--- src/rtl/exc_pc_sequencer.sv ---
// rtl/exc_pc_sequencer.sv - exception/return PC sequencer with EPC and vector fetch
//
// Takes over the next-PC path while busy: saves EPC, reads the handler byte
// from the vector table and loads it into PC, or reloads PC from EPC on rte.
// Ports:
//   clk, reset                       clock, async active-high reset
//   exc_opcode/exc_overflow/exc_div0 exception requests (sampled in IDLE)
//   rte                              return-from-exception request (IDLE only)
//   pc_in                            current PC + 4
//   pc_src, pc_write                 next-PC select and PC load enable
//   mem_read, mem_addr               vector-table read request and address
//   epc, cause                       saved PC and last cause
//   busy, done                       sequencer owns PC control / completion pulse
module exc_pc_sequencer #(
  parameter int unsigned MEM_LAT  = 2,
  parameter logic [31:0] VEC_BASE = 32'd253
) (
  input  logic        clk,
  input  logic        reset,
  input  logic        exc_opcode,
  input  logic        exc_overflow,
  input  logic        exc_div0,
  input  logic        rte,
  input  logic [31:0] pc_in,
  output logic [1:0]  pc_src,
  output logic        pc_write,
  output logic        mem_read,
  output logic [31:0] mem_addr,
  output logic [31:0] epc,
  output logic [1:0]  cause,
  output logic        busy,
  output logic        done
);

  typedef enum logic [2:0] {
    S_IDLE,
    S_SAVE,
    S_FETCH,
    S_LOAD,
    S_RET,
    S_DONE
  } state_t;

  localparam logic [3:0] FETCH_LAST = 4'(MEM_LAT - 1);

  state_t      state;
  logic [3:0]  fetch_cnt;
  logic [31:0] vec_addr;
  logic        any_exc;

  // cause is 1..3 whenever this is used, so cause-1 selects the table slot
  assign vec_addr = VEC_BASE + {30'd0, cause} - 32'd1;
  assign any_exc  = exc_opcode | exc_overflow | exc_div0;

  // Outputs are registered alongside the state so each one reflects the
  // state being entered; they therefore decode purely from state.
  always_ff @(posedge clk or posedge reset) begin
    if (reset) begin
      state     <= S_IDLE;
      fetch_cnt <= 4'd0;
      epc       <= 32'd0;
      cause     <= 2'b00;
      pc_src    <= 2'b00;
      pc_write  <= 1'b0;
      mem_read  <= 1'b0;
      mem_addr  <= 32'd0;
      busy      <= 1'b0;
      done      <= 1'b0;
    end else begin
      case (state)
        S_IDLE: begin
          if (any_exc) begin
            state <= S_SAVE;
            busy  <= 1'b1;
            if (exc_opcode)        cause <= 2'b01;
            else if (exc_overflow) cause <= 2'b10;
            else                   cause <= 2'b11;
          end else if (rte) begin
            state    <= S_RET;
            busy     <= 1'b1;
            pc_write <= 1'b1;
            pc_src   <= 2'b01;
          end
        end
        S_SAVE: begin
          epc       <= pc_in - 32'd4;
          state     <= S_FETCH;
          fetch_cnt <= 4'd0;
          mem_read  <= 1'b1;
          mem_addr  <= vec_addr;
        end
        S_FETCH: begin
          if (fetch_cnt == FETCH_LAST) begin
            state     <= S_LOAD;
            fetch_cnt <= 4'd0;
            mem_read  <= 1'b0;
            mem_addr  <= 32'd0;
            pc_write  <= 1'b1;
            pc_src    <= 2'b11;
          end else begin
            fetch_cnt <= fetch_cnt + 4'd1;
          end
        end
        S_LOAD, S_RET: begin
          state    <= S_DONE;
          pc_write <= 1'b0;
          pc_src   <= 2'b00;
          done     <= 1'b1;
        end
        S_DONE: begin
          state <= S_IDLE;
          done  <= 1'b0;
          busy  <= 1'b0;
        end
        default: begin
          state     <= S_IDLE;
          fetch_cnt <= 4'd0;
          pc_src    <= 2'b00;
          pc_write  <= 1'b0;
          mem_read  <= 1'b0;
          mem_addr  <= 32'd0;
          busy      <= 1'b0;
          done      <= 1'b0;
        end
      endcase
    end
  end

endmodule

--- config.mk ---
export PLATFORM = ihp-sg13g2
export DESIGN_NAME = exc_pc_sequencer
export DESIGN_NICKNAME = d
export VERILOG_FILES = /design/src/rtl/exc_pc_sequencer.sv
export SDC_FILE = /design/constraint.sdc
export NUM_CORES = 1
export LEC_CHECK = 0
export BUFFER_PORTS_ARGS = -buffer_cell sg13g2_buf_2
export CAP_MARGIN = 30
export CELL_PAD_IN_SITES_DETAIL_PLACEMENT = 0
export CELL_PAD_IN_SITES_GLOBAL_PLACEMENT = 1
export CORE_ASPECT_RATIO = 0.7
export CORE_MARGIN = 22
export CORE_UTILIZATION = 29
export DETAILED_ROUTE_END_ITERATION = 8
export GPL_TIMING_DRIVEN = 0
export PLACE_DENSITY = 0.7
export SYNTH_ARGS = -nofsm -noshare
export SYNTH_HDL_FRONTEND = slang
export SYNTH_SLANG_ARGS = --single-unit
--- constraint.sdc ---
create_clock -name clk -period 1.45 [get_ports clk]
set_clock_uncertainty 0.2 [all_clocks]
set_input_delay 0.0725 -clock clk [delete_from_list [all_inputs] [get_ports clk]]
set_output_delay 0.0725 -clock clk [all_outputs]
set_load 0.01 [all_outputs]
==> impl_results.md, run 1 <==
* Status: complete, no violations
* First-pass GRT wire length at around 19000 microns
* R2R Setup Slk at 0.11 ns
* Port Buffers at 85
* Largest net degree at the start of global routing at 9
* Internal power at 3970 uW
* Slew Limit Headroom at 86.9%
* Cell Pwr Density at 803 mW/mm^2
* Reg2reg path depth at 9
* Ports at 110
* # H-tree levels at 3
* DR pass1 iterations at 4
* Max Cap Violations at 0
* Die area at ~0.03 sq mm
* Critical Path Sink Type: register
* Starting Density at 29.7%
* Initial antenna violation count at 0
* Cell Area, Placed at around 0.0059 sq mm
* Net Sw Frac at 28.7%
* DPL Wire Length at 9890 microns
* CP startpoint kind: primary input
* Final hold vios at 0
* Global Route Metal3 Usage at under 10%
* Reg2Reg Launch Point: state[2]$_DFFE_PP0P_
* TNS Setup at 0 ns
* TritonCTS clock tree: built
* Most instantiated library cell after synthesis: dfrbpq_1
* Gr busiest metal: Metal2
* Layout area overhead at 43.2%
* Total congestion overflow at 0
* Buffer depth of the longest clock path at 2
* Worst Tran Pin Value at 0.329 ns
* Post-Syn Area at about 0.0048 sq mm
* # nets final at about 530
* Clk pwr share at between 10 and 15%
* Worst-Skew Late Latency at 0.17 ns
* Num rows at 28
* Die height at 152 microns
* Metal2 Use GR at 12.9%
* Max Slew Vio Count at 0
* Final period utilization at just under 100%
* Worst Hold Depth at 5
* Largest cells by area after synthesis: dfrbpq_1, o21ai_1, xnor2_1
* Synth cell types at 32
* Drt drc at 0
* Maximum vdd drop at 9.66 mV
* Fraction of layout cells with a size suffix above 1 at 25.5%
* Well tap count at 0
* Sequential cell area fraction in the yosys report at 48.5%
* Via density at 5.28
* CP arrival at ~1.3 ns
* Hold EP: epc[22]$_DFFE_PP0P_
* Multi-input gate area at between 0.002 and 0.0025 sq mm
* Final wirelength at 13000 microns
* RD Place Congestion at 0.550
* Synth cell count leaders: dfrbpq_1, buf_1, o21ai_1
* Register area at 0.00235 sq mm
* Leakage at approximately 0.63 uW
* Avg Synthesized Cell Area at 15.9 sq um
* Warnings, synthesis at 1
* Setup violations, final at 0
* Hold Path Class: primary input to register
* R2r endpoint: epc[11]$_DFFE_PP0P_
* Clock slew at reported path FFs at 0.03 ns
* Max-fanout violation count at 0
* Synth area leader: dfrbpq_1
* Critical path class: primary input to register
* Yosys reg bits at 48
* Core area at 0.0163 sq mm
* Switching Power at 1600 uW
* Hold Startpoint: pc_in[20]
* Grt Metal4 use at 0%
* Combinational power share at 34.4%
* Vias in the first global route at 2782
* Ys flop type: dfrbpq_1
* Gr usage total at 5.65%
* Iteration-0 DRC Markers at 112
* Critical Path RT at 1.30 ns
* Cells after Synth at roughly 300
* DRT antenna net count at 0
* Ant diodes at 0
* Register share of total power at 51.3%
* Routed len/inst at around 27 microns
* Shortest period the worst path allows at 1.41 ns
* Die W at ~200 microns
* Final instance area at 0.00694 sq mm
* Clock sink count at 48
* CTS buffer count at 9
* Post-layout util at 42.6%
* Fmax at just over 700 MHz
* CTS Root Cell: buf_8
* Area fraction of the dominant cell type after synthesis at between 40% and 50%
* Crit Path Max Fanout at 5
* Routed vias at between 2k and 3k
* Number of fillers in the final layout at between 1k and 1.5k
==> metrics by stage <==
| step | hold WS (ns) | std cells | worst slack, ns | total power [uW] |
|---|---|---|---|---|
| final | 0.0465 | 487 | 0.0365 | 5570 |
| after global routing | 0.0605 | 487 | -0.0172 | 5930 |
| after CTS | 0.0213 | 484 | 0.0150 | 5620 |
| after detailed placement | 0.0308 | 432 | -0.457 | 4710 |
| after global placement | 0.0318 | 412 | -0.347 | 4620 |
| after floorplan | -0.0556 | 327 | 0.131 | 3810 |
==> worst max path at each step <==
stage / end / cells past startpoint / slack [ns] / start
3_5_place_dp: epc[16]$_DFFE_PP0P_ / 11 / -0.46 / pc_in[2]
2_1_floorplan: busy$_DFFE_PP0P_ / 1 / 0.13 / reset
3_3_place_gp: epc[20]$_DFFE_PP0P_ / 2 / -0.35 / reset
6_report: epc[9]$_DFFE_PP0P_ / 8 / 0.04 / pc_in[2]
4_1_cts: epc[13]$_DFFE_PP0P_ / 9 / 0.01 / state[2]$_DFFE_PP0P_
5_1_grt: epc[19]$_DFFE_PP0P_ / 11 / -0.02 / pc_in[2]
==> cells in the final DEF (no fill, tap or decap), drive strengths merged, types with 4 or more instances in the layout <==
| master | count |
|---|---|
| buf | 162 |
| dfrbpq | 48 |
| dlygate4sd3 | 42 |
| o21ai | 40 |
| nand2 | 38 |
| tielo | 24 |
| xnor2 | 22 |
| inv | 17 |
| nor3 | 15 |
| nor2 | 14 |
| a21oi | 10 |
| nor4 | 9 |
| a22oi | 8 |
| a21o | 5 |
| nor2b | 5 |
| or2 | 5 |
| nand3 | 4 |
==> flip-flops by register name, indices dropped and copies added (netlist names) <==
name,count
busy,1
cause,2
done,1
epc,32
fetch_cnt,4
mem_addr,3
pc_src,2
state,3
==> cells by family (layout without fill, tap and decap cells) <==
group / after synthesis / in the layout / synth area share [%]
flops: 48 / 48 / 48.5
compound gates: 64 / 64 / 12.8
mux: 2 / 2 / 0.749
buf+inv: 61 / 221 / 9.81
simple gates: 103 / 103 / 20.5
xor+xnor: 25 / 25 / 7.49
other cells: 1 / 24 / 0.150
==> repair_timing <==
| action | in CTS | in global routing |
|---|---|---|
| hold buffers | 42 | 0 |
| endpoints found under the hold margin | 36 | 0 |
| setup buffers | 2 | 3 |
| endpoints found under the setup margin | 30 | 25 |
| gates resized for setup | 12 | 9 |
| pin swaps | 1 | 7 |
==> critical path, cell delays in order <==
cell and delay, ns:
buf_2 0.07, or4_1 0.23, buf_8 0.10, nor3_2 0.11, nor2b_1 0.15, xnor2_1 0.07, dlygate4sd3_1 0.39, o21ai_1 0.07
==> final cells by class <==
class,count,share of cell area [%]
plain buffers,43,5.54
clock buffers,9,3.06
inverters,17,1.33
multi-input cells,194,29.2
flip-flops and latches,48,33.9
tie cells,24,2.51
repair buffers,152,24.4
==> metal layers <==
layer | up-vias | wire [microns]
Metal1 | 1375 | -
Metal5 | - | 0
Metal4 | 0 | 103
Metal2 | 1169 | 6700
Metal3 | 26 | 6210
==> power groups by stage <==
stage,Combinational (uW),Clock [uW],Sequential (uW)
6_report,1920,796,2860
5_1_grt,2160,857,2920
4_1_cts,1940,819,2870
3_5_place_dp,1840,0,2870
3_3_place_gp,1750,0,2870
2_1_floorplan,872,0,2940
Power figures use the tool's default switching activity.
==> inputs of run 2 (changes only) <==
Settings changed: CORE_ASPECT_RATIO 0.7 to unset.
==> run 2 against run 1 <==
Via count is the same. Critical endpoint is now epc[17]$_DFFE_PP0P_. Worst setup slack gained 0.012 ns. Sequential share of layout area grew 0.53 points. Clock-buffer cell count is the same. Combinational power is essentially flat. Die area shrank 0.60%.
==> impl_results.md, run 2 (synthesis gave the netlist of run 1 again) <==
* Number of fillers in the final layout at between 1k and 1.5k
* Routed len/inst at around 26 microns
* Port Buffers at 85
* Regs by FF count: epc x32, fetch_cnt x4
* CTS buffer count at 9
* Worst Tran Pin Value at 0.366 ns
* Worst-Skew Late Latency at 0.23 ns
* TritonCTS clock tree: built
* CP startpoint kind: primary input
* Top delay family on crit path: buffers and inverters
* CTS Root Cell: buf_4
* Die area at around 0.03 sq mm
* Clock sink count at 48
* Num rows at 34
* Max Slew Vio Count at 0
* DR pass1 iterations at 4
* Buffer depth of the longest clock path at 2
* Critical Path RT at 1.37 ns
* Fraction of layout cells with a size suffix above 1 at approximately 25%
* Commonest non-fill, non-tap cell in the layout: buf_2
* Max-fanout violation count at 0
* Die height at 173 microns
* Final hold vios at 0
* RD Place Congestion at 0.547
* Maximum vdd drop at 5.41 mV
* Unrepaired setup endpoints after global routing: yes
* WHS at 0.0487 ns
* Ports at 110
* Layout area overhead at 41.0%
* Gr usage total at 5.67%
* Status: complete, no violations
* Leakage at 0.648 uW
* Core area at 0.0166 sq mm
* Setup violations, final at 0
* Buf/Inv on CP at 6
* Ant diodes at 0
* DPL Wire Length at 9750 microns
* Max Cap Violations at 0
* Total Power at roughly 5300 uW
* Cell Area, Placed at 0.00593 sq mm
* Final instance area at 0.00683 sq mm
* Clock slew at reported path FFs at about 0.05 ns
* Final wirelength at 12500 microns
* Crit Path Max Fanout at 8
* Cell Pwr Density at 775 mW/mm^2
* Vias in the first global route at between 2k and 3k
* Largest net degree at the start of global routing at 9
* DRT antenna net count at 0
* Reg with most FFs: epc
* Hold Path Class: primary input to register
* Largest register FFs at 32
* Via density at 5.30
* Well tap count at 0
* Routed vias at 2570
* Shortest period the worst path allows at 1.40 ns
* Crit path largest cell delay at between 0.2 and 0.25 ns
* Slowest-stage cell, CP: or4_1
* Most frequent cells in the layout: buf_2, buf_1, dfrbpq_1
* Slew Limit Headroom at 85.4%
* # H-tree levels at 3
* Fmax at between 700 and 800 MHz
* CP cell instances: buf_2, or4_1, buf_4, or3_1, buf_8, buf_4, buf_16, buf_2, nor3_2, xnor2_1, o21ai_1
* Final period utilization at approximately 97%
* Starting Density at between 20% and 30%
* First-pass GRT wire length at 19000 microns
* Critical path class: primary input to register
* CP arrival at 1.32 ns
* Iteration-0 DRC Markers at 76
* Die W at 173 microns
* # nets final at approximately 530
* Total congestion overflow at 0
* Critical Path Sink Type: register
* Initial antenna violation count at 0
* Drt drc at 0
## run 2: cell types whose count changed in the layout (fill, tap and decap cells not counted), sizes merged
cell         before  now
buf             162  158
dlygate4sd3      42   44
## run 2: final cells by class
| cell class | count | area [sq um] | share of cell area [%] |
|---|---|---|---|
| plain buffers | 44 | 392 | 5.73 |
| clock buffers | 9 | 131 | 1.91 |
| inverters | 17 | 92.5 | 1.35 |
| multi-input cells | 194 | 2020 | 29.5 |
| flip-flops and latches | 48 | 2350 | 34.4 |
| tie cells | 24 | 174 | 2.55 |
| repair buffers | 149 | 1670 | 24.5 |
## run 2: worst reg2reg max path, stage delays in order (launching register included)
cell	delay [ns]
dfrbpq_1	0.18
buf_1	0.07
buf_4	0.10
nor2_2	0.07
nand2_1	0.06
buf_4	0.09
buf_2	0.09
buf_8	0.09
buf_2	0.09
buf_4	0.10
o21ai_1	0.09
## run 2: routing by layer
layer   GRT usage [%]  wire [microns]  part of all wire [%]
Metal4              0             173                   1.4
Metal3           8.64            5590                    45
Metal5              0               0                     0
Metal2           14.8            6780                    54
## run 2: what timing repair did
action	CTS	global route
pin swaps	0	1
hold buffers	44	0
setup endpoints to repair	27	10
setup buffers	0	0
resized for setup	12	3
endpoints found under the hold margin	37	0
## run 2: power breakdown
group          internal, uW  switching (uW)
clock                   229             294
sequential             2630             213
combinational           882            1040
## run 2: per-stage QoR
stage | util, % | setup TNS, ns | instances | worst slack [ns]
2_1_floorplan | - | 0 | 327 | 0.131
3_3_place_gp | 34.9 | -15.71 | 412 | -0.329
3_5_place_dp | 35.7 | -7.47 | 432 | -0.416
4_1_cts | 41.1 | 0 | 485 | 0.0113
5_1_grt | 41.2 | -0.0219 | 485 | -0.0141
6_report | 41.2 | 0 | 485 | 0.0484
## run 2: final timing paths
| path | slack [ns] | from | endpoint | depth (start not counted) |
|---|---|---|---|---|
| worst max-delay path | 0.05 | pc_in[2] | epc[17]$_DFFE_PP0P_ | 11 |
| worst min-delay path | 0.05 | pc_in[9] | epc[10]$_DFFE_PP0P_ | 5 |
| worst max register to register | 0.09 | state[2]$_DFFE_PP0P_ | epc[7]$_DFFE_PP0P_ | 10 |
| worst min register to register | 0.08 | epc[24]$_DFFE_PP0P_ | epc[24]$_DFFE_PP0P_ | 2 |
| max in group asynchronous | 0.47 | reset | cause[1]$_DFFE_PP0P_ | 5 |
| min in group asynchronous | 0.18 | reset | epc[28]$_DFFE_PP0P_ | 4 |
==> inputs of run 3 (changes only) <==
Settings changed: REMOVE_ABC_BUFFERS set to 1.
==> run 3 against run 2 <==
The flow now finishes with violations (negative hold slack). Critical path depth down 4. Critical path type unchanged. Fmax up 1.2%. Power down 1.8%. Sequential power about the same. Largest cell class unchanged.
==> impl_results.md, run 3 (synthesis gave the netlist of run 1 again) <==
* Most frequent cells in the layout: buf_2, dfrbpq_1, dlygate4sd3_1
* Post-route Metal2 wirelength at 6110 microns
* Fraction of layout cells with a size suffix above 1 at 26.9%
* Worst Tran Pin Value at 0.326 ns
* Hold Path Class: primary input to async pin
* # nets final at 489
* Net Sw Frac at 29.0%
* Crit Path Max Fanout at 6
* Total congestion overflow at 0
* DRT antenna net count at 0
* Largest register FFs at 32
* Critical Path Sink Type: register
* Register share of total power at 54.4%
* Routed len/inst at 26.6 microns
* Vias in the first global route at between 2k and 3k
* Num rows at 34
* Max Cap Violations at 0
* Max Slew Vio Count at 0
* WHS at -0.00159 ns
* Via density at roughly 5.4
* Dpl cells at 396
* Iteration-0 DRC Markers at 108
* Final period utilization at 95.6%
* Die height at 173 microns
* Wire length on Metal4 at 119 microns
* TritonCTS clock tree: built
* Ant diodes at 0
* Starting Density at 29.2%
* Cell Pwr Density at between 800 and 900 mW/mm^2
* Critical path class: primary input to register
* Setup violations, final at 0
* DPL Wire Length at 9290 microns
* Drt drc at 0
* Post-layout util at 39.2%
* Initial antenna violation count at 0
* Slew Limit Headroom at 87.0%
* Leakage at 0.666 uW
* Buffer depth of the longest clock path at 2
* Clock slew at reported path FFs at 0.05 ns
* Clock sink count at 48
* Internal power at 3690 uW
* Routed vias at 2440
* Switching Power at approximately 1500 uW
* Port Buffers at 85
* Clk pwr share at 9.9%
* CP arrival at 1.29 ns
* Final hold vios at 2
* CP startpoint kind: primary input
* Gr usage total at 5.49%
* Combinational power share at between 30% and 40%
* Unrepaired setup endpoints after global routing: no
* CTS Root Cell: buf_4
* Critical Path RT at 1.36 ns
* Core area at 0.0166 sq mm
* Die W at ~170 microns
* TNS Setup at 0 ns
* Ports at 110
* Die area at approximately 0.03 sq mm
* DR pass1 iterations at 4
* Shortest period the worst path allows at around 1.4 ns
* Final wirelength at between 10000 and 15000 microns
* Failing checks: negative hold slack
* Reg with most FFs: epc
* Non-Filler Instances at ~450
* First-pass GRT wire length at ~18000 microns
* Commonest non-fill, non-tap cell in the layout: buf_2
* Largest net degree at the start of global routing at 9
* Worst-Skew Late Latency at roughly 0.23 ns
* Max-fanout violation count at 0
* Status: finished, violations left
* Fmax at 722 MHz
* Well tap count at 0
* RD Place Congestion at ~0.54
* Metal3 wire len at 5720 microns
* CTS buffer count at 9
* Regs by FF count: epc x32, fetch_cnt x4
* # H-tree levels at 3
* Layout area overhead at 34.1%
* Maximum vdd drop at 6.23 mV
* Number of fillers in the final layout at 1069
==> run 3: layout make-up <==
type | count | area, sq um | share of cell area [%]
Clock buffer | 9 | 131 | 2.01
Timing Repair Buffer | 157 | 1710 | 26.4
Sequential cell | 48 | 2350 | 36.2
Tie cell | 24 | 174 | 2.68
Multi-Input combinational cell | 194 | 2040 | 31.3
Inverter | 17 | 92.5 | 1.42
==> run 3: through the flow <==
step,power (uW),cell area (sq um),hold slack (ns),worst slack (ns)
final,5200,6500,-0.00159,0.0644
after detailed placement,4630,5600,0.0359,-0.321
after CTS,5250,6470,0.000891,0.00360
after global placement,4510,5400,0.0296,-0.868
after global routing,5570,6500,0.00414,0.00193
after floorplan,3740,4630,-0.0556,-0.323
==> run 3: worst max-delay path, cell delays in order <==
cell           delay [ns]
buf_2                0.07
or4_1                0.31
nor3_2               0.14
nor2b_1              0.16
xnor2_1              0.08
dlygate4sd3_1        0.39
o21ai_1              0.08
==> run 3: worst paths after layout <==
| kind | start | to | slack (ns) | cells past startpoint |
|---|---|---|---|---|
| worst min-delay path | reset | mem_addr[0]$_DFFE_PP0P_ | -0.002 | 3 |
| worst max-delay path | pc_in[2] | epc[9]$_DFFE_PP0P_ | 0.06 | 7 |
| worst max register to register | state[2]$_DFFE_PP0P_ | epc[5]$_DFFE_PP0P_ | 0.13 | 8 |
| max in group asynchronous | reset | state[0]$_DFFE_PP0P_ | 0.51 | 5 |
| min in group clk | pc_in[9] | epc[10]$_DFFE_PP0P_ | 0.03 | 5 |
| worst min register to register | epc[11]$_DFFE_PP0P_ | epc[11]$_DFFE_PP0P_ | 0.08 | 2 |
==> run 3: repair_timing <==
item                                    4_1_cts  5_1_grt
setup buffers                                 0        1
pin swaps                                     0        3
endpoints found under the hold margin        37        0
endpoints found under the setup margin       16       28
resized for setup                             5       10
hold buffers                                 45        0
==> run 3: metal layers <==
| metal | part of all wire [%] | track usage (%) | up-vias |
|---|---|---|---|
| Metal2 | 51 | 13.3 | 1116 |
| Metal4 | 1.0 | 0 | 0 |
| Metal1 | - | - | 1295 |
| Metal3 | 48 | 9.18 | 29 |
| Metal5 | 0 | 0 | - |
==> run 3: power by group through the flow <==
| stage | Clock (uW) | Sequential (uW) | Combinational, uW |
|---|---|---|---|
| 2_1_floorplan | 0 | 3000 | 742 |
| 3_3_place_gp | 0 | 2910 | 1600 |
| 3_5_place_dp | 0 | 2850 | 1780 |
| 4_1_cts | 548 | 2830 | 1870 |
| 5_1_grt | 590 | 2880 | 2100 |
| 6_report | 516 | 2830 | 1860 |
